`src/rtl/ddr_clk_pkg.sv`:
```
// Shared definitions for the DDR output-clock generator: divisor width default,
// controller state encoding and the half-cycle bit order of the DDR sample pair.
package ddr_clk_pkg;

    localparam int DDR_LGDIV_DEFAULT = 8;

    // First half of the i_clk cycle is driven from bit 1, second half from bit 0.
    localparam int DDR_FIRST  = 1;
    localparam int DDR_SECOND = 0;

    typedef enum logic [1:0] {
        ST_PARKED   = 2'd0,
        ST_RUN      = 2'd1,
        ST_STOPPING = 2'd2
    } ddr_state_e;

endpackage

```
`src/rtl/ddr_clkgen.sv`:
```
// Programmable DDR output-clock generator: emits two half-cycle samples per i_clk
// cycle, with glitch-free divisor changes and start/stop, plus edge strobes.
module ddr_clkgen
    import ddr_clk_pkg::*;
#(
    parameter int LGDIV       = DDR_LGDIV_DEFAULT,
    parameter int DEFAULT_DIV = 4
) (
    input  logic             i_clk,
    input  logic             i_reset,
    input  logic             i_en,
    input  logic             i_div_stb,
    input  logic [LGDIV-1:0] i_div,
    output logic [1:0]       o_ddr,
    output logic             o_ckstb,
    output logic             o_cknstb,
    output logic             o_busy,
    output logic             o_active
);

    localparam logic [LGDIV-1:0] DEF_D = LGDIV'(DEFAULT_DIV);

    ddr_state_e       r_state;
    logic             r_level;
    logic [LGDIV-1:0] r_count;
    logic [LGDIV-1:0] r_div;
    logic [LGDIV-1:0] r_pend;
    logic             r_pvld;
    logic [1:0]       r_ddr;
    logic             r_ckstb;
    logic             r_cknstb;
    logic             r_busy;
    logic             r_active;

    ddr_state_e       w_state_nx;
    logic             w_level_nx;
    logic [LGDIV-1:0] w_count_nx;
    logic [LGDIV-1:0] w_div_nx;
    logic [LGDIV-1:0] w_pend_nx;
    logic             w_pvld_nx;
    logic [1:0]       w_ddr_nx;
    logic             w_ckstb_nx;
    logic             w_cknstb_nx;
    logic             w_busy_nx;
    logic             w_active_nx;
    logic             w_apply;

    logic             w_s1, w_l1, w_p1, w_f1, w_a1;
    logic             w_s2, w_l2, w_p2, w_f2, w_a2;
    logic [LGDIV-1:0] w_c1, w_d1, w_c2, w_d2;

    // One half-cycle of the output: emit the level, count down, and at zero toggle
    // and reload. A pending divisor is only taken on a low-to-high reload.
    function automatic void half_step(
        input  logic             lvl_i,
        input  logic [LGDIV-1:0] cnt_i,
        input  logic [LGDIV-1:0] div_i,
        input  logic             pvld_i,
        input  logic [LGDIV-1:0] pend_i,
        output logic             smp_o,
        output logic             lvl_o,
        output logic [LGDIV-1:0] cnt_o,
        output logic [LGDIV-1:0] div_o,
        output logic             pvld_o,
        output logic             fell_o,
        output logic             appl_o
    );
        logic [LGDIV-1:0] dec;
        dec    = cnt_i - LGDIV'(1);
        smp_o  = lvl_i;
        lvl_o  = lvl_i;
        cnt_o  = dec;
        div_o  = div_i;
        pvld_o = pvld_i;
        fell_o = 1'b0;
        appl_o = 1'b0;
        if (dec == '0) begin
            lvl_o  = ~lvl_i;
            fell_o = lvl_i;
            if (!lvl_i && pvld_i) begin
                div_o  = pend_i;
                pvld_o = 1'b0;
                appl_o = 1'b1;
            end
            cnt_o = div_o;
        end
    endfunction

    always_comb begin
        half_step(r_level, r_count, r_div, r_pvld, r_pend,
                  w_s1, w_l1, w_c1, w_d1, w_p1, w_f1, w_a1);
        half_step(w_l1, w_c1, w_d1, w_p1, r_pend,
                  w_s2, w_l2, w_c2, w_d2, w_p2, w_f2, w_a2);
    end

    always_comb begin
        w_state_nx  = r_state;
        w_level_nx  = r_level;
        w_count_nx  = r_count;
        w_div_nx    = r_div;
        w_pend_nx   = r_pend;
        w_pvld_nx   = r_pvld;
        w_ddr_nx    = 2'b00;
        w_apply     = 1'b0;
        w_active_nx = 1'b0;

        case (r_state)
            ST_PARKED: begin
                if (r_pvld) begin
                    w_div_nx  = r_pend;
                    w_pvld_nx = 1'b0;
                    w_apply   = 1'b1;
                end
                if (i_en) begin
                    w_state_nx = ST_RUN;
                    w_level_nx = 1'b1;
                    w_count_nx = w_div_nx;
                end
            end
            default: begin
                w_active_nx = 1'b1;
                // A stop request ends at the first high-to-low toggle; if that happens
                // in the first half, the second half is forced low and not evaluated.
                if (!i_en && w_f1) begin
                    w_ddr_nx[DDR_FIRST]  = w_s1;
                    w_ddr_nx[DDR_SECOND] = 1'b0;
                    w_state_nx = ST_PARKED;
                    w_level_nx = 1'b0;
                    w_count_nx = w_d1;
                    w_div_nx   = w_d1;
                    w_pvld_nx  = w_p1;
                    w_apply    = w_a1;
                end else begin
                    w_ddr_nx[DDR_FIRST]  = w_s1;
                    w_ddr_nx[DDR_SECOND] = w_s2;
                    w_level_nx = w_l2;
                    w_count_nx = w_c2;
                    w_div_nx   = w_d2;
                    w_pvld_nx  = w_p2;
                    w_apply    = w_a1 | w_a2;
                    if (!i_en && w_f2) begin
                        w_state_nx = ST_PARKED;
                        w_level_nx = 1'b0;
                    end else if (i_en) begin
                        w_state_nx = ST_RUN;
                    end else begin
                        w_state_nx = ST_STOPPING;
                    end
                end
            end
        endcase

        // A strobe landing on an application cycle stays pending for the next boundary.
        if (i_div_stb) begin
            w_pend_nx = (i_div == '0) ? LGDIV'(1) : i_div;
            w_pvld_nx = 1'b1;
        end

        w_busy_nx   = w_pvld_nx | w_apply;
        w_ckstb_nx  = (~r_ddr[DDR_SECOND] &  w_ddr_nx[DDR_FIRST])
                    | (~w_ddr_nx[DDR_FIRST] & w_ddr_nx[DDR_SECOND]);
        w_cknstb_nx = ( r_ddr[DDR_SECOND] & ~w_ddr_nx[DDR_FIRST])
                    | ( w_ddr_nx[DDR_FIRST] & ~w_ddr_nx[DDR_SECOND]);
    end

    always_ff @(posedge i_clk or posedge i_reset) begin
        if (i_reset) begin
            r_state  <= ST_PARKED;
            r_level  <= 1'b0;
            r_count  <= DEF_D;
            r_div    <= DEF_D;
            r_pend   <= DEF_D;
            r_pvld   <= 1'b0;
            r_ddr    <= 2'b00;
            r_ckstb  <= 1'b0;
            r_cknstb <= 1'b0;
            r_busy   <= 1'b0;
            r_active <= 1'b0;
        end else begin
            r_state  <= w_state_nx;
            r_level  <= w_level_nx;
            r_count  <= w_count_nx;
            r_div    <= w_div_nx;
            r_pend   <= w_pend_nx;
            r_pvld   <= w_pvld_nx;
            r_ddr    <= w_ddr_nx;
            r_ckstb  <= w_ckstb_nx;
            r_cknstb <= w_cknstb_nx;
            r_busy   <= w_busy_nx;
            r_active <= w_active_nx;
        end
    end

    assign o_ddr    = r_ddr;
    assign o_ckstb  = r_ckstb;
    assign o_cknstb = r_cknstb;
    assign o_busy   = r_busy;
    assign o_active = r_active;

endmodule

```
`config.mk`:
```
export PLATFORM = asap7
export DESIGN_NAME = ddr_clkgen
export DESIGN_NICKNAME = d
export VERILOG_FILES = /design/src/rtl/ddr_clk_pkg.sv /design/src/rtl/ddr_clkgen.sv
export SDC_FILE = /design/constraint.sdc
export NUM_CORES = 1
export LEC_CHECK = 0
export BUFFER_PORTS_ARGS = -buffer_cell BUFx4_ASAP7_75t_R
export CAP_MARGIN = 25
export CELL_PAD_IN_SITES_DETAIL_PLACEMENT = 0
export CELL_PAD_IN_SITES_GLOBAL_PLACEMENT = 1
export CORE_AREA = 2 2 9.1 16.2
export CORNER = TC
export DETAILED_ROUTE_END_ITERATION = 16
export DIE_AREA = 0 0 11.1 18.2
export GPL_TIMING_DRIVEN = 0
export PLACE_DENSITY = 0.75
export SLEW_MARGIN = 20
export SYNTH_ARGS = -nofsm -noshare
export SYNTH_HDL_FRONTEND = slang
export SYNTH_SLANG_ARGS = --single-unit
```
`constraint.sdc`:
```
# times in ps, capacitances in fF
create_clock -name i_clk -period 954 [get_ports i_clk]
set_clock_uncertainty 15 [all_clocks]
set_input_delay 190.8 -clock i_clk [delete_from_list [all_inputs] [get_ports i_clk]]
set_output_delay 190.8 -clock i_clk [all_outputs]
set_load 2 [all_outputs]
```
==> results of run 1 <==
## worst max-delay path: cells and delay by family, from the launching register on
kind	cells	cell delay, ps
flops	1	81
simple gates	5	216
buf+inv	1	26
compound gates	3	95
## layout make-up
cell class / instances / area (µm²) / area share [%]
multi-input combinational: 229 / 24.1 / 50.9
sequential: 34 / 12.9 / 27.3
tap: 104 / 3.03 / 6.41
timing repair buffer: 17 / 1.74 / 3.67
inverter: 37 / 1.63 / 3.45
tie: 34 / 1.49 / 3.15
buffer: 19 / 1.47 / 3.11
clock buffer: 7 / 0.889 / 1.88
clock inverter: 1 / 0.0875 / 0.185
## how the worst max path moves through the flow
| stage | start | endpoint | slack [ps] |
|---|---|---|---|
| after global routing | r_count[3]$_DFFE_PP0P_ | r_div[2]$_DFF_PP1_ | 490 |
| after detailed placement | r_count[3]$_DFFE_PP0P_ | r_div[0]$_DFF_PP0_ | 505 |
| final | r_count[3]$_DFFE_PP0P_ | r_count[1]$_DFFE_PP0P_ | 498 |
| after global placement | r_count[3]$_DFFE_PP0P_ | r_div[0]$_DFF_PP0_ | 505 |
| after floorplan | r_count[3]$_DFFE_PP0P_ | r_div[0]$_DFF_PP0_ | 544 |
| after CTS | r_count[3]$_DFFE_PP0P_ | r_div[0]$_DFF_PP0_ | 502 |
## state kept, by name, indices dropped and copies added (netlist names), 2 cells and up
register  cells
o_ddr         2
r_count       8
r_div         8
r_state       2
r_pend        8
## per-layer routing
| layer | track usage, % | routed length [µm] | vias up |
|---|---|---|---|
| M1 | - | - | 1207 |
| M6 | 0 | 0 | 0 |
| M2 | 12.3 | 339 | 1874 |
| M4 | 1.05 | 84 | 45 |
| M3 | 15.6 | 624 | 225 |
| M7 | 0 | 0 | - |
| M5 | 2.21 | 42 | 0 |
## stage by stage
| step | util [%] | instance area [µm²] | hold WS [ps] | instances | setup slack [ps] |
|---|---|---|---|---|---|
| global route | 48.0 | 47.3 | 54.7 | 482 | 490 |
| finish | 48.0 | 47.3 | 50.5 | 482 | 498 |
| global placement | 47.0 | 46.3 | 52.3 | 474 | 505 |
| CTS | 48.0 | 47.3 | 51.5 | 482 | 502 |
| detailed placement | 47.0 | 46.3 | 52.2 | 474 | 505 |
| floorplan | - | 41.5 | 46.0 | 353 | 544 |
## power groups by stage
| stage | Sequential [W] | Clock [W] | Combinational [W] |
|---|---|---|---|
| after global placement | 0.0000675 | 0 | 0.000125 |
| after CTS | 0.0000663 | 0.0000342 | 0.000126 |
| after global routing | 0.0000670 | 0.0000352 | 0.000132 |
| after detailed placement | 0.0000675 | 0 | 0.000125 |
| final | 0.0000664 | 0.0000336 | 0.000127 |
| after floorplan | 0.0000650 | 0 | 0.000108 |
## synthesized netlist by cell type, drive strengths merged, types with 3 or more instances
cell type	number	area (µm²)
INV	37	1.62
AND2	12	1.05
AO21	32	2.84
XNOR2	6	0.962
DFFASRHQN	34	12.9
OR2	4	0.350
AO32	10	1.17
AND5	3	0.700
OA22	3	0.437
AND4	5	0.510
AND3	17	1.60
NAND2	33	2.95
NOR2	12	1.05
OR3	21	1.84
AOI21	5	0.583
OA21	27	2.76
OAI21	4	0.467
AOI211	3	0.525
BUF	19	1.47
OR4	5	0.510
AO221	4	0.583
OA211	15	1.75
## cells by family (layout without fill, tap and decap cells)
logic type	after synthesis	in the layout	share of synthesized area [%]
compound gates	104	104	28.3
xor+xnor	8	8	3.20
fa+ha+maj	2	2	0.655
buf+inv	56	81	7.71
flops	34	34	32.2
other cells	1	34	0.109
simple gates	115	115	27.9
==> run summary, run 1 <==
Outcome -> completed
Number of setup buffers added after CTS -> 0
Port bufs -> 17
Die H -> 18.2 µm
Number of synthesis warnings -> 1
Startpoint Class -> register
Final setup TNS -> 0 ps
Worst R2R End -> r_count[1]$_DFFE_PP0P_
TritonCTS buffer count -> 5
Slowest-stage cell, CP -> DFFASRHQNx1
Hold Crit Class -> register to register
Final setup fails -> 0
Hold Fails Final Rpt -> 0
DR vias/cell -> 6.95
Final wirelength -> 1.09 mm
Die ar. -> 202 µm²
#FFs+latches synth -> 34
Net load switching power -> 0.0000928 W
Worst skew pair latency -> 57 ps
GRT overflow -> 0
Overall Global Routing Usage -> 6.54%
Slew @ Worst Pin -> 166 ps
Commonest non-fill, non-tap cell in the layout -> INVx1
Layout cell share with drive strength beyond 1 -> 33.1%
Unrepaired setup endpoints after global routing -> no
CORE AREA -> 98.6 µm²
Crit path DAT -> 481 ps
Standard-cell rows -> 52
Post-Syn Area -> 40.1 µm²
Flop pwr share -> 29.3%
Max-cap check violation count -> 0
Routed vias -> 3351
Final worst-path cycle share -> 47.8%
Max stage delay on crit path -> 81 ps
Fillcell total -> 546
Drt pass-1 iters -> 3
Crit-path most repeated cell -> AND5x2
Relative slew slack -> 48.2%
Overall Power -> 0.000227 W
Number of global-route vias before repair -> 3039
Crit-path cells -> AND4x1, AND5x2, AO31x2, AND3x1, AND5x2, BUFx6f, AND2x2, OA211x2, OA22x2
Min cycle time layout -> 456 ps
CP Capture Type -> register
Reg2Reg Launch Point -> r_count[3]$_DFFE_PP0P_
Largest net degree at the start of global routing -> 35
ANT cells -> 0
Commonest cells after routing, fill and taps aside -> INVx1 (36), DFFASRHQNx1 (34), TIEHIx1 (34), NAND2x1 (32), AO21x1 (29)
VDD IR max -> 0.959 mV
Final Wtd Congestion -> 0.582
HP Start -> r_pend[0]$_DFFE_PP0P_
Iteration-0 DRC Markers -> 116
I/O pin cnt -> 18
Distinct cells, synth -> 35
DIE WIDTH -> 11.1 µm
Hold depth -> 1
DP HPWL -> 822 µm
CTS tree -> done
Critical path class -> register to register
Clock Path Buffers -> 2
Avg Cell Area, Syn -> 0.125 µm²
Sink Count -> 34
R2R Setup Slk -> 498 ps
Worst EP required -> 979 ps
Final slew viol count -> 0
Sw Share -> 40.9%
Remaining DRCs -> 0
Register area share after synthesis -> 32.2%
# nets final -> 389
Clock power share -> 14.8%
Worst-path maximum fanout -> 10
Fmax -> 2190 MHz
DRT antenna net count -> 0
Routed wire per std cell -> 2.26 µm
P_int -> 0.000134 W
Post-CTS Hold Fix Bufs -> 0
Hold endpoint -> r_pend[0]$_DFFE_PP0P_
Post-cts sizing count -> 0
Global-route wire length before repair -> 1.64 mm
Reg2Reg Depth -> 9
Ys flop type -> DFFASRHQNx1
H-tree depth -> 2
Async set-reset flop share out of synthesis -> 100%
Part of the power in combinational logic -> 56.0%
CTS root buf -> BUFx4
Leak Pwr -> 32.9 nW
Synth-to-layout area growth -> 18.0%
Clk slew on worst S/H paths -> 24 ps
Pwr Density -> 4800 nW/µm²
Synthesized instance count -> 320
Initial Util -> 40.7%
Power figures use the tool's default switching activity.
==> inputs of run 2 (changes only) <==
--- a/config.mk
+++ b/config.mk
@@ -5,14 +5,15 @@
 export SDC_FILE = /design/constraint.sdc
 export NUM_CORES = 1
 export LEC_CHECK = 0
+export ABC_AREA = 1
 export BUFFER_PORTS_ARGS = -buffer_cell BUFx4_ASAP7_75t_R
 export CAP_MARGIN = 25
 export CELL_PAD_IN_SITES_DETAIL_PLACEMENT = 0
 export CELL_PAD_IN_SITES_GLOBAL_PLACEMENT = 1
-export CORE_AREA = 2 2 9.1 16.2
+export CORE_AREA = 2 2 9.3 16.7
 export CORNER = TC
 export DETAILED_ROUTE_END_ITERATION = 16
-export DIE_AREA = 0 0 11.1 18.2
+export DIE_AREA = 0 0 11.3 18.7
 export GPL_TIMING_DRIVEN = 0
 export PLACE_DENSITY = 0.75
 export SLEW_MARGIN = 20
==> constraint.sdc (replaced) <==
# times in ps, capacitances in fF
create_clock -name i_clk -period 440 [get_ports i_clk]
set_clock_uncertainty 15 [all_clocks]
set_input_delay 88 -clock i_clk [delete_from_list [all_inputs] [get_ports i_clk]]
set_output_delay 88 -clock i_clk [all_outputs]
set_load 2 [all_outputs]
==> run 2 against run 1 <==
Effect of this change:
- the flow now finishes with violations (setup timing)
- setup slack worse by 510 ps
- clock-buffer cell count up 1
- final cell count rose by 14%
- core utilization increased by 4.6 points
==> run summary, run 2 <==
Biggest regs -> r_count (8), r_div (8), r_pend (8) (unchanged)
Iteration-0 DRC Markers -> 51 (was 116)
Overall Global Routing Usage -> 6.39% (was 6.54%)
Crit path DAT -> 475 ps (was 481 ps)
Remaining DRCs -> 0 (unchanged)
H-tree depth -> 2 (unchanged)
Worst-path maximum fanout -> 6 (was 10)
Cell family with most CP delay -> simple AND/OR/NAND/NOR gates (unchanged)
Failing checks -> setup timing
Port bufs -> 16 (was 17)
DR vias/cell -> 6.09 (was 6.95)
Crit-path cells -> NAND2x2, NOR2x2, NAND3x2, AOI21x1, BUFx6f, NAND2x2, NAND3x1, NOR2x1, NAND3x1, AOI21x1, NAND2x2, INVx5, AOI21x1, OAI21x1 (was AND4x1, AND5x2, AO31x2, AND3x1, AND5x2, BUFx6f, AND2x2, OA211x2, OA22x2)
Pwr Density -> 14700 nW/µm² (was 4800 nW/µm²)
Fmax -> 2220 MHz (was 2190 MHz)
Area contributors post-synth -> DFFASRHQNx1 (30%), OAI21x1 (12%), AO21x1 (9.1%), AOI21x1 (7.5%), NAND2x1 (5.6%) (was DFFASRHQNx1 (32%), NAND2x1 (7.0%), OA21x2 (6.9%), AO21x1 (6.3%), OR3x1 (4.6%))
Routed vias -> 3342 (was 3351)
CP Capture Type -> register (unchanged)
Final worst-path cycle share -> 102% (was 47.8%)
TritonCTS buffer count -> 5 (unchanged)
Register area share after synthesis -> 29.6% (was 32.2%)
Hold endpoint -> r_pend[6]$_DFFE_PP0P_ (was r_pend[0]$_DFFE_PP0P_)
Min cycle time layout -> 451 ps (was 456 ps)
Leak Pwr -> 40.7 nW (was 32.9 nW)
Post-synthesis xor/xnor area fraction -> 2.21% (was 3.20%)
Overall Power -> 0.000799 W (was 0.000227 W)
Post-CTS Hold Fix Bufs -> 0 (unchanged)
CTS tree -> done (unchanged)
Die ar. -> 211 µm² (was 202 µm²)
Avg Cell Area, Syn -> 0.125 µm² (about the same)
Synthesized instance count -> 347 (was 320)
Final setup fails -> 14 (was 0)
Initial Util -> 42.0% (was 40.7%)
Commonest cells after routing, fill and taps aside -> AO21x1 (45), OAI21x1 (44), INVx1 (37) (was INVx1 (36), DFFASRHQNx1 (34), TIEHIx1 (34), NAND2x1 (32), AO21x1 (29))
Final setup margin -> -10.8 ps (was 498 ps)
Hold depth -> 2 (was 1)
Hold Fails Final Rpt -> 0 (unchanged)
Max-cap check violation count -> 0 (unchanged)
Count leader, synth -> AO21x1 (was INVx1)
Number of cells on the critical path -> 14 (was 9)
Sink Count -> 34 (unchanged)
Post-Syn Area -> 43.5 µm² (was 40.1 µm²)
HP Start -> i_div[6] (was r_pend[0]$_DFFE_PP0P_)
Outcome -> complete, but fails checks (was completed)
DIE WIDTH -> 11.3 µm (was 11.1 µm)
Relative slew slack -> 52.5% (was 48.2%)
Commonest cells post-synth -> AO21x1 (45), OAI21x1 (44), INVx1 (39), DFFASRHQNx1 (34) (was INVx1 (37), DFFASRHQNx1 (34), NAND2x1 (32), AO21x1 (29), OA21x2 (27))
Compound-Gate Fraction of Synth Area -> 33.9% (was 28.3%)
Slowest-stage cell, CP -> DFFASRHQNx1 (unchanged)
Leading area contributor after synthesis -> DFFASRHQNx1 (unchanged)
# placed instances -> 502 (was 474)
Die H -> 18.7 µm (was 18.2 µm)
Largest family of logic cells by synthesized area -> compound AO/OA/AOI/OAI gates (unchanged)
Slew @ Worst Pin -> 152 ps (was 166 ps)
GRT overflow -> 0 (unchanged)
CP bufs+invs -> 2 (was 1)
Async set-reset flop share out of synthesis -> 100% (unchanged)
I/O pin cnt -> 18 (unchanged)
Hold Crit Class -> primary input to register (was register to register)
Layout cell share with drive strength beyond 1 -> 30.7% (was 33.1%)
Final wirelength -> 1.09 mm (about the same)
Critical path class -> register to register (unchanged)
DP HPWL -> 853 µm (was 822 µm)
Number of synthesis warnings -> 1 (unchanged)
R2R Setup Slk -> -11 ps (was 498 ps)
WL M2 -> 351 µm (was 339 µm)
Utilization after layout -> 52.6% (was 48.0%)
Standard-cell rows -> 53 (was 52)
Global-route wire length before repair -> 1.65 mm (was 1.64 mm)
Startpoint Class -> register (unchanged)
Final Wtd Congestion -> 0.595 (was 0.582)
Routed wire per std cell -> 1.99 µm (was 2.26 µm)
Synth-to-layout area growth -> 25.3% (was 18.0%)
Final slew viol count -> 0 (unchanged)
DR WL M4 -> 41 µm (was 84 µm)
Distinct cells, synth -> 32 (was 35)
Post-synthesis adder-cell area fraction -> 0% (was 0.655%)
VDD IR max -> 2.66 mV (was 0.959 mV)
Synth top area share -> 29.6% (was 32.2%)
Unrepaired setup endpoints after global routing -> yes (was no)
Ys flop type -> DFFASRHQNx1 (unchanged)
DRT antenna net count -> 0 (unchanged)
M3 wire length -> 658 µm (was 624 µm)
Max stage delay on crit path -> 78 ps (was 81 ps)
Clk slew on worst S/H paths -> 22 ps (was 24 ps)
Drt pass-1 iters -> 3 (unchanged)
Worst EP required -> 465 ps (was 979 ps)
Clock Path Buffers -> 2 (unchanged)
Reg2Reg Depth -> 14 (was 9)
CORE AREA -> 104 µm² (was 98.6 µm²)
# nets final -> 454 (was 389)
Reg2Reg Launch Point -> r_count[0]$_DFFE_PP0P_ (was r_count[3]$_DFFE_PP0P_)
Worst skew pair latency -> 56 ps (was 57 ps)
Number of global-route vias before repair -> 3141 (was 3039)
ANT cells -> 0 (unchanged)
Worst R2R End -> r_count[6]$_DFFE_PP0P_ (was r_count[1]$_DFFE_PP0P_)
Simple-Gate Fraction of Synth Area -> 26.7% (was 27.9%)
Fin cells -> 549 (was 482)
#FFs+latches synth -> 34 (unchanged)
CTS root buf -> BUFx4 (unchanged)
Largest net degree at the start of global routing -> 35 (unchanged)
Commonest non-fill, non-tap cell in the layout -> AO21x1 (was INVx1)
run 2: cell type report:
cell class,instances,area [µm²]
fill,603,49.1
multi-input combinational,255,27.5
sequential,34,12.9
timing repair buffer,55,5.32
tap,106,3.09
inverter,46,2.23
tie,34,1.49
buffer,11,0.977
clock buffer,8,0.962
run 2: worst max-delay path by stage:
stage,startpoint,slack (ps),end
after floorplan,r_count[4]$_DFFE_PP0P_,14,r_count[6]$_DFFE_PP0P_
after global placement,r_count[4]$_DFFE_PP0P_,-38,r_div[1]$_DFF_PP0_
after detailed placement,r_count[4]$_DFFE_PP0P_,-35,r_count[6]$_DFFE_PP0P_
after CTS,r_count[0]$_DFFE_PP0P_,-5,r_count[6]$_DFFE_PP0P_
after global routing,r_count[0]$_DFFE_PP0P_,-22,r_count[6]$_DFFE_PP0P_
final,r_count[0]$_DFFE_PP0P_,-11,r_count[6]$_DFFE_PP0P_
run 2: timing repair:
| item | in CTS | in global routing |
|---|---|---|
| setup endpoints to repair | 20 | 20 |
| gates resized for setup | 1 | 3 |
| pin swaps | 12 | 25 |
| setup buffers | 20 | 19 |
| endpoints found under the hold margin | 0 | 0 |
| gates cloned | 1 | 0 |
run 2: power breakdown:
part	switching (W)	total, W	leakage [nW]	internal [W]
Sequential	0.0000299	0.000152	5.98	0.000122
Combinational	0.000329	0.000574	33.5	0.000244
Clock	0.0000328	0.0000726	1.21	0.0000398
Total	0.000392	0.000799	40.7	0.000407
run 2: layer usage:
| metal | track usage [%] | up-vias | share of wire [%] |
|---|---|---|---|
| M1 | - | 1308 | - |
| M2 | 10.9 | 1909 | 32 |
| M3 | 16.0 | 95 | 60 |
| M4 | 1.14 | 30 | 3.8 |
| M5 | 2.31 | 0 | 3.7 |
| M6 | 0 | 0 | 0 |
| M7 | 0 | - | 0 |
run 2: cells by family (layout without fill, tap and decap cells):
| kind of cell | Yosys count | after routing |
|---|---|---|
| flops | 34 | 34 |
| buf+inv | 58 | 120 |
| compound gates | 138 | 138 |
| other cells | 1 | 34 |
| simple gates | 110 | 111 |
| xor+xnor | 6 | 6 |
run 2: stage by stage:
stage	setup TNS [ps]	hold slack [ps]	instance area [µm²]	worst slack [ps]
after CTS	-17.3	42.1	52.6	-4.94
after global routing	-229	41.3	54.5	-21.5
after global placement	-581	58.7	49.6	-38.2
after floorplan	0	52.0	44.9	13.5
final	-64.5	43.4	54.5	-10.8
after detailed placement	-557	59.7	49.7	-35.0
==> inputs of run 3 (changes only) <==
--- a/config.mk
+++ b/config.mk
@@ -12,6 +12,7 @@
 export CELL_PAD_IN_SITES_GLOBAL_PLACEMENT = 1
 export CORE_AREA = 2 2 9.3 16.7
 export CORNER = TC
+export CTS_BUF_LIST = BUFx8_ASAP7_75t_R
 export DETAILED_ROUTE_END_ITERATION = 16
 export DIE_AREA = 0 0 11.3 18.7
 export GPL_TIMING_DRIVEN = 0
==> run 3 against run 2 <==
Effect of this change:
- the flow still finishes with violations (setup timing)
- fmax up 0.18%
- power is 1.4% higher
- setup slack gained 0.80 ps
- final cell count did not move
- critical path type unchanged
- largest power group unchanged
==> run summary, run 3 (synthesis gave the netlist of run 2 again) <==
Failing checks -> setup timing (unchanged)
CP Capture Type -> register (unchanged)
Leak Pwr -> 41.7 nW (was 40.7 nW)
Final setup fails -> 10 (was 14)
Clock power share -> 10.1% (was 9.1%)
Drt pass-1 iters -> 4 (was 3)
Part of the power in combinational logic -> 71.0% (was 71.8%)
Global-route wire length before repair -> 1.65 mm (unchanged)
Fmax -> 2220 MHz (about the same)
P_int -> 0.000415 W (was 0.000407 W)
I/O pin cnt -> 18 (unchanged)
Startpoint Class -> register (unchanged)
Sw Share -> 48.7% (was 49.1%)
Standard-cell rows -> 53 (unchanged)
Biggest regs -> r_count (8), r_div (8), r_pend (8) (unchanged)
Critical path class -> register to register (unchanged)
Port bufs -> 16 (unchanged)
GRT overflow -> 0 (unchanged)
H-tree depth -> 2 (unchanged)
Iteration-0 DRC Markers -> 60 (was 51)
Number of global-route vias before repair -> 3127 (was 3141)
Final wirelength -> 1.10 mm (was 1.09 mm)
Hold Fails Final Rpt -> 0 (unchanged)
CTS tree -> done (unchanged)
Overall Power -> 0.000810 W (was 0.000799 W)
DIE WIDTH -> 11.3 µm (unchanged)
ANT cells -> 0 (unchanged)
Final worst-path cycle share -> 102% (about the same)
Final Wtd Congestion -> 0.595 (unchanged)
Clock Path Buffers -> 2 (unchanged)
Clk slew on worst S/H paths -> 15 ps (was 22 ps)
Commonest non-fill, non-tap cell in the layout -> AO21x1 (unchanged)
Initial Util -> 42.0% (unchanged)
Synth-to-layout area growth -> 26.2% (was 25.3%)
Final setup margin -> -9.96 ps (was -10.8 ps)
Utilization after layout -> 53.0% (was 52.6%)
Fillcell total -> 596 (was 603)
CTS root buf -> BUFx8 (was BUFx4)
DRT antenna net count -> 0 (unchanged)
CORE AREA -> 104 µm² (unchanged)
Flop pwr share -> 18.9% (was 19.1%)
Commonest cells after routing, fill and taps aside -> AO21x1 (45), OAI21x1 (44), INVx1 (37), DFFASRHQNx1 (34), TIEHIx1 (34) (was AO21x1 (45), OAI21x1 (44), INVx1 (37))
Final slew viol count -> 0 (unchanged)
DR vias/cell -> 6.00 (was 6.09)
Net load switching power -> 0.000395 W (was 0.000392 W)
Crit path DAT -> 465 ps (was 475 ps)
Hold depth -> 2 (unchanged)
Worst-path maximum fanout -> 5 (was 6)
Min cycle time layout -> 450 ps (was 451 ps)
Die H -> 18.7 µm (unchanged)
Slew @ Worst Pin -> 152 ps (about the same)
Outcome -> complete, but fails checks (unchanged)
Unrepaired setup endpoints after global routing -> yes (unchanged)
Hold Crit Class -> primary input to register (unchanged)
Layout cell share with drive strength beyond 1 -> 30.9% (was 30.7%)
# nets final -> 454 (unchanged)
Overall Global Routing Usage -> 6.41% (was 6.39%)
Routed wire per std cell -> 2.00 µm (was 1.99 µm)
Worst skew pair latency -> 48 ps (was 56 ps)
Remaining DRCs -> 0 (unchanged)
TritonCTS buffer count -> 5 (unchanged)
VDD IR max -> 2.49 mV (was 2.66 mV)
Largest net degree at the start of global routing -> 35 (unchanged)
Sink Count -> 34 (unchanged)
Routed vias -> 3296 (was 3342)
Worst EP required -> 455 ps (was 465 ps)
Max-cap check violation count -> 0 (unchanged)
Die ar. -> 211 µm² (unchanged)
Relative slew slack -> 52.4% (was 52.5%)
Reg2Reg Depth -> 14 (unchanged)
DP HPWL -> 853 µm (unchanged)
Pwr Density -> 14800 nW/µm² (was 14700 nW/µm²)
run 3: cell count changes in the layout (fill, tap and decap cells not counted):
cell | previous run | this run
BUFx10 | 1 | 0
BUFx2 | 9 | 7
BUFx3 | 34 | 33
BUFx4 | 21 | 16
BUFx6f | 6 | 8
BUFx8 | 1 | 6
INVx2 | 6 | 8
NOR2x1 | 27 | 26
NOR2x2 | 6 | 7
run 3: metal layers:
metal	vias up	track usage, %	wire length [µm]
M6	0	0	0
M4	18	1.18	43
M2	1880	10.9	352
M7	-	0	0
M5	0	2.18	29
M1	1308	-	-
M3	90	16.2	673
run 3: area by class of cell:
cell class | count | area [µm²] | area share [%]
buffer | 11 | 0.977 | 1.78
clock buffer | 6 | 1.05 | 1.91
clock inverter | 2 | 0.102 | 0.186
inverter | 46 | 2.25 | 4.09
multi-input combinational | 255 | 27.6 | 50.3
sequential | 34 | 12.9 | 23.5
tap | 106 | 3.09 | 5.63
tie | 34 | 1.49 | 2.71
timing repair buffer | 55 | 5.45 | 9.94
run 3: power groups by stage:
| stage | logic, W | clock network [W] | registers, W |
|---|---|---|---|
| finish | 0.000576 | 0.0000814 | 0.000153 |
| global route | 0.000597 | 0.0000843 | 0.000155 |
| CTS | 0.000533 | 0.0000821 | 0.000154 |
| detailed placement | 0.000492 | 0 | 0.000161 |
| global placement | 0.000490 | 0 | 0.000160 |
| floorplan | 0.000436 | 0 | 0.000154 |
run 3: path summary, 6_finish.rpt:
path / endpoint / slack (ps) / start
worst max-delay path: r_count[6]$_DFFE_PP0P_ / -10 / r_count[0]$_DFFE_PP0P_
min in group asynchronous: r_div[4]$_DFF_PP0_ / 63 / i_reset
worst min-delay path: r_pend[6]$_DFFE_PP0P_ / 53 / i_div[6]
worst max register to register: r_count[6]$_DFFE_PP0P_ / -10 / r_count[0]$_DFFE_PP0P_
max in group asynchronous: r_pend[2]$_DFFE_PP1P_ / 274 / i_reset
worst min register to register: r_pend[0]$_DFFE_PP0P_ / 60 / r_pend[0]$_DFFE_PP0P_
run 3: per-stage QoR:
step / cells / worst slack, ps / setup TNS (ps) / area, µm² / hold WS (ps)
after floorplan: 380 / 13.5 / 0 / 44.9 / 52.0
after global placement: 502 / -38.2 / -581 / 49.6 / 58.7
after detailed placement: 502 / -35.0 / -557 / 49.7 / 59.7
after CTS: 529 / -3.21 / -7.42 / 52.7 / 52.1
after global routing: 549 / -17.8 / -180 / 54.9 / 52.2
final: 549 / -9.96 / -37.5 / 54.9 / 53.0
run 3: timing repair:
| item | in CTS | in global routing |
|---|---|---|
| resized for setup | 1 | 6 |
| endpoints found under the setup margin | 20 | 20 |
| setup buffers | 19 | 20 |
| hold buffers | 0 | 0 |
| cloned | 1 | 0 |
| pin swaps | 12 | 24 |
run 3: worst max-delay path: stages, from the launching register on:
cell	delay, ps
DFFASRHQNx1	76
NAND2x2	35
NOR2x2	26
NAND3x2	22
AOI21x1	30
BUFx6f	32
NAND2x2	16
NAND3x1	13
NOR2x1	21
NAND3x1	20
AOI21x1	37
NAND2x2	32
INVx5	19
AOI21x1	16
OAI21x1	14
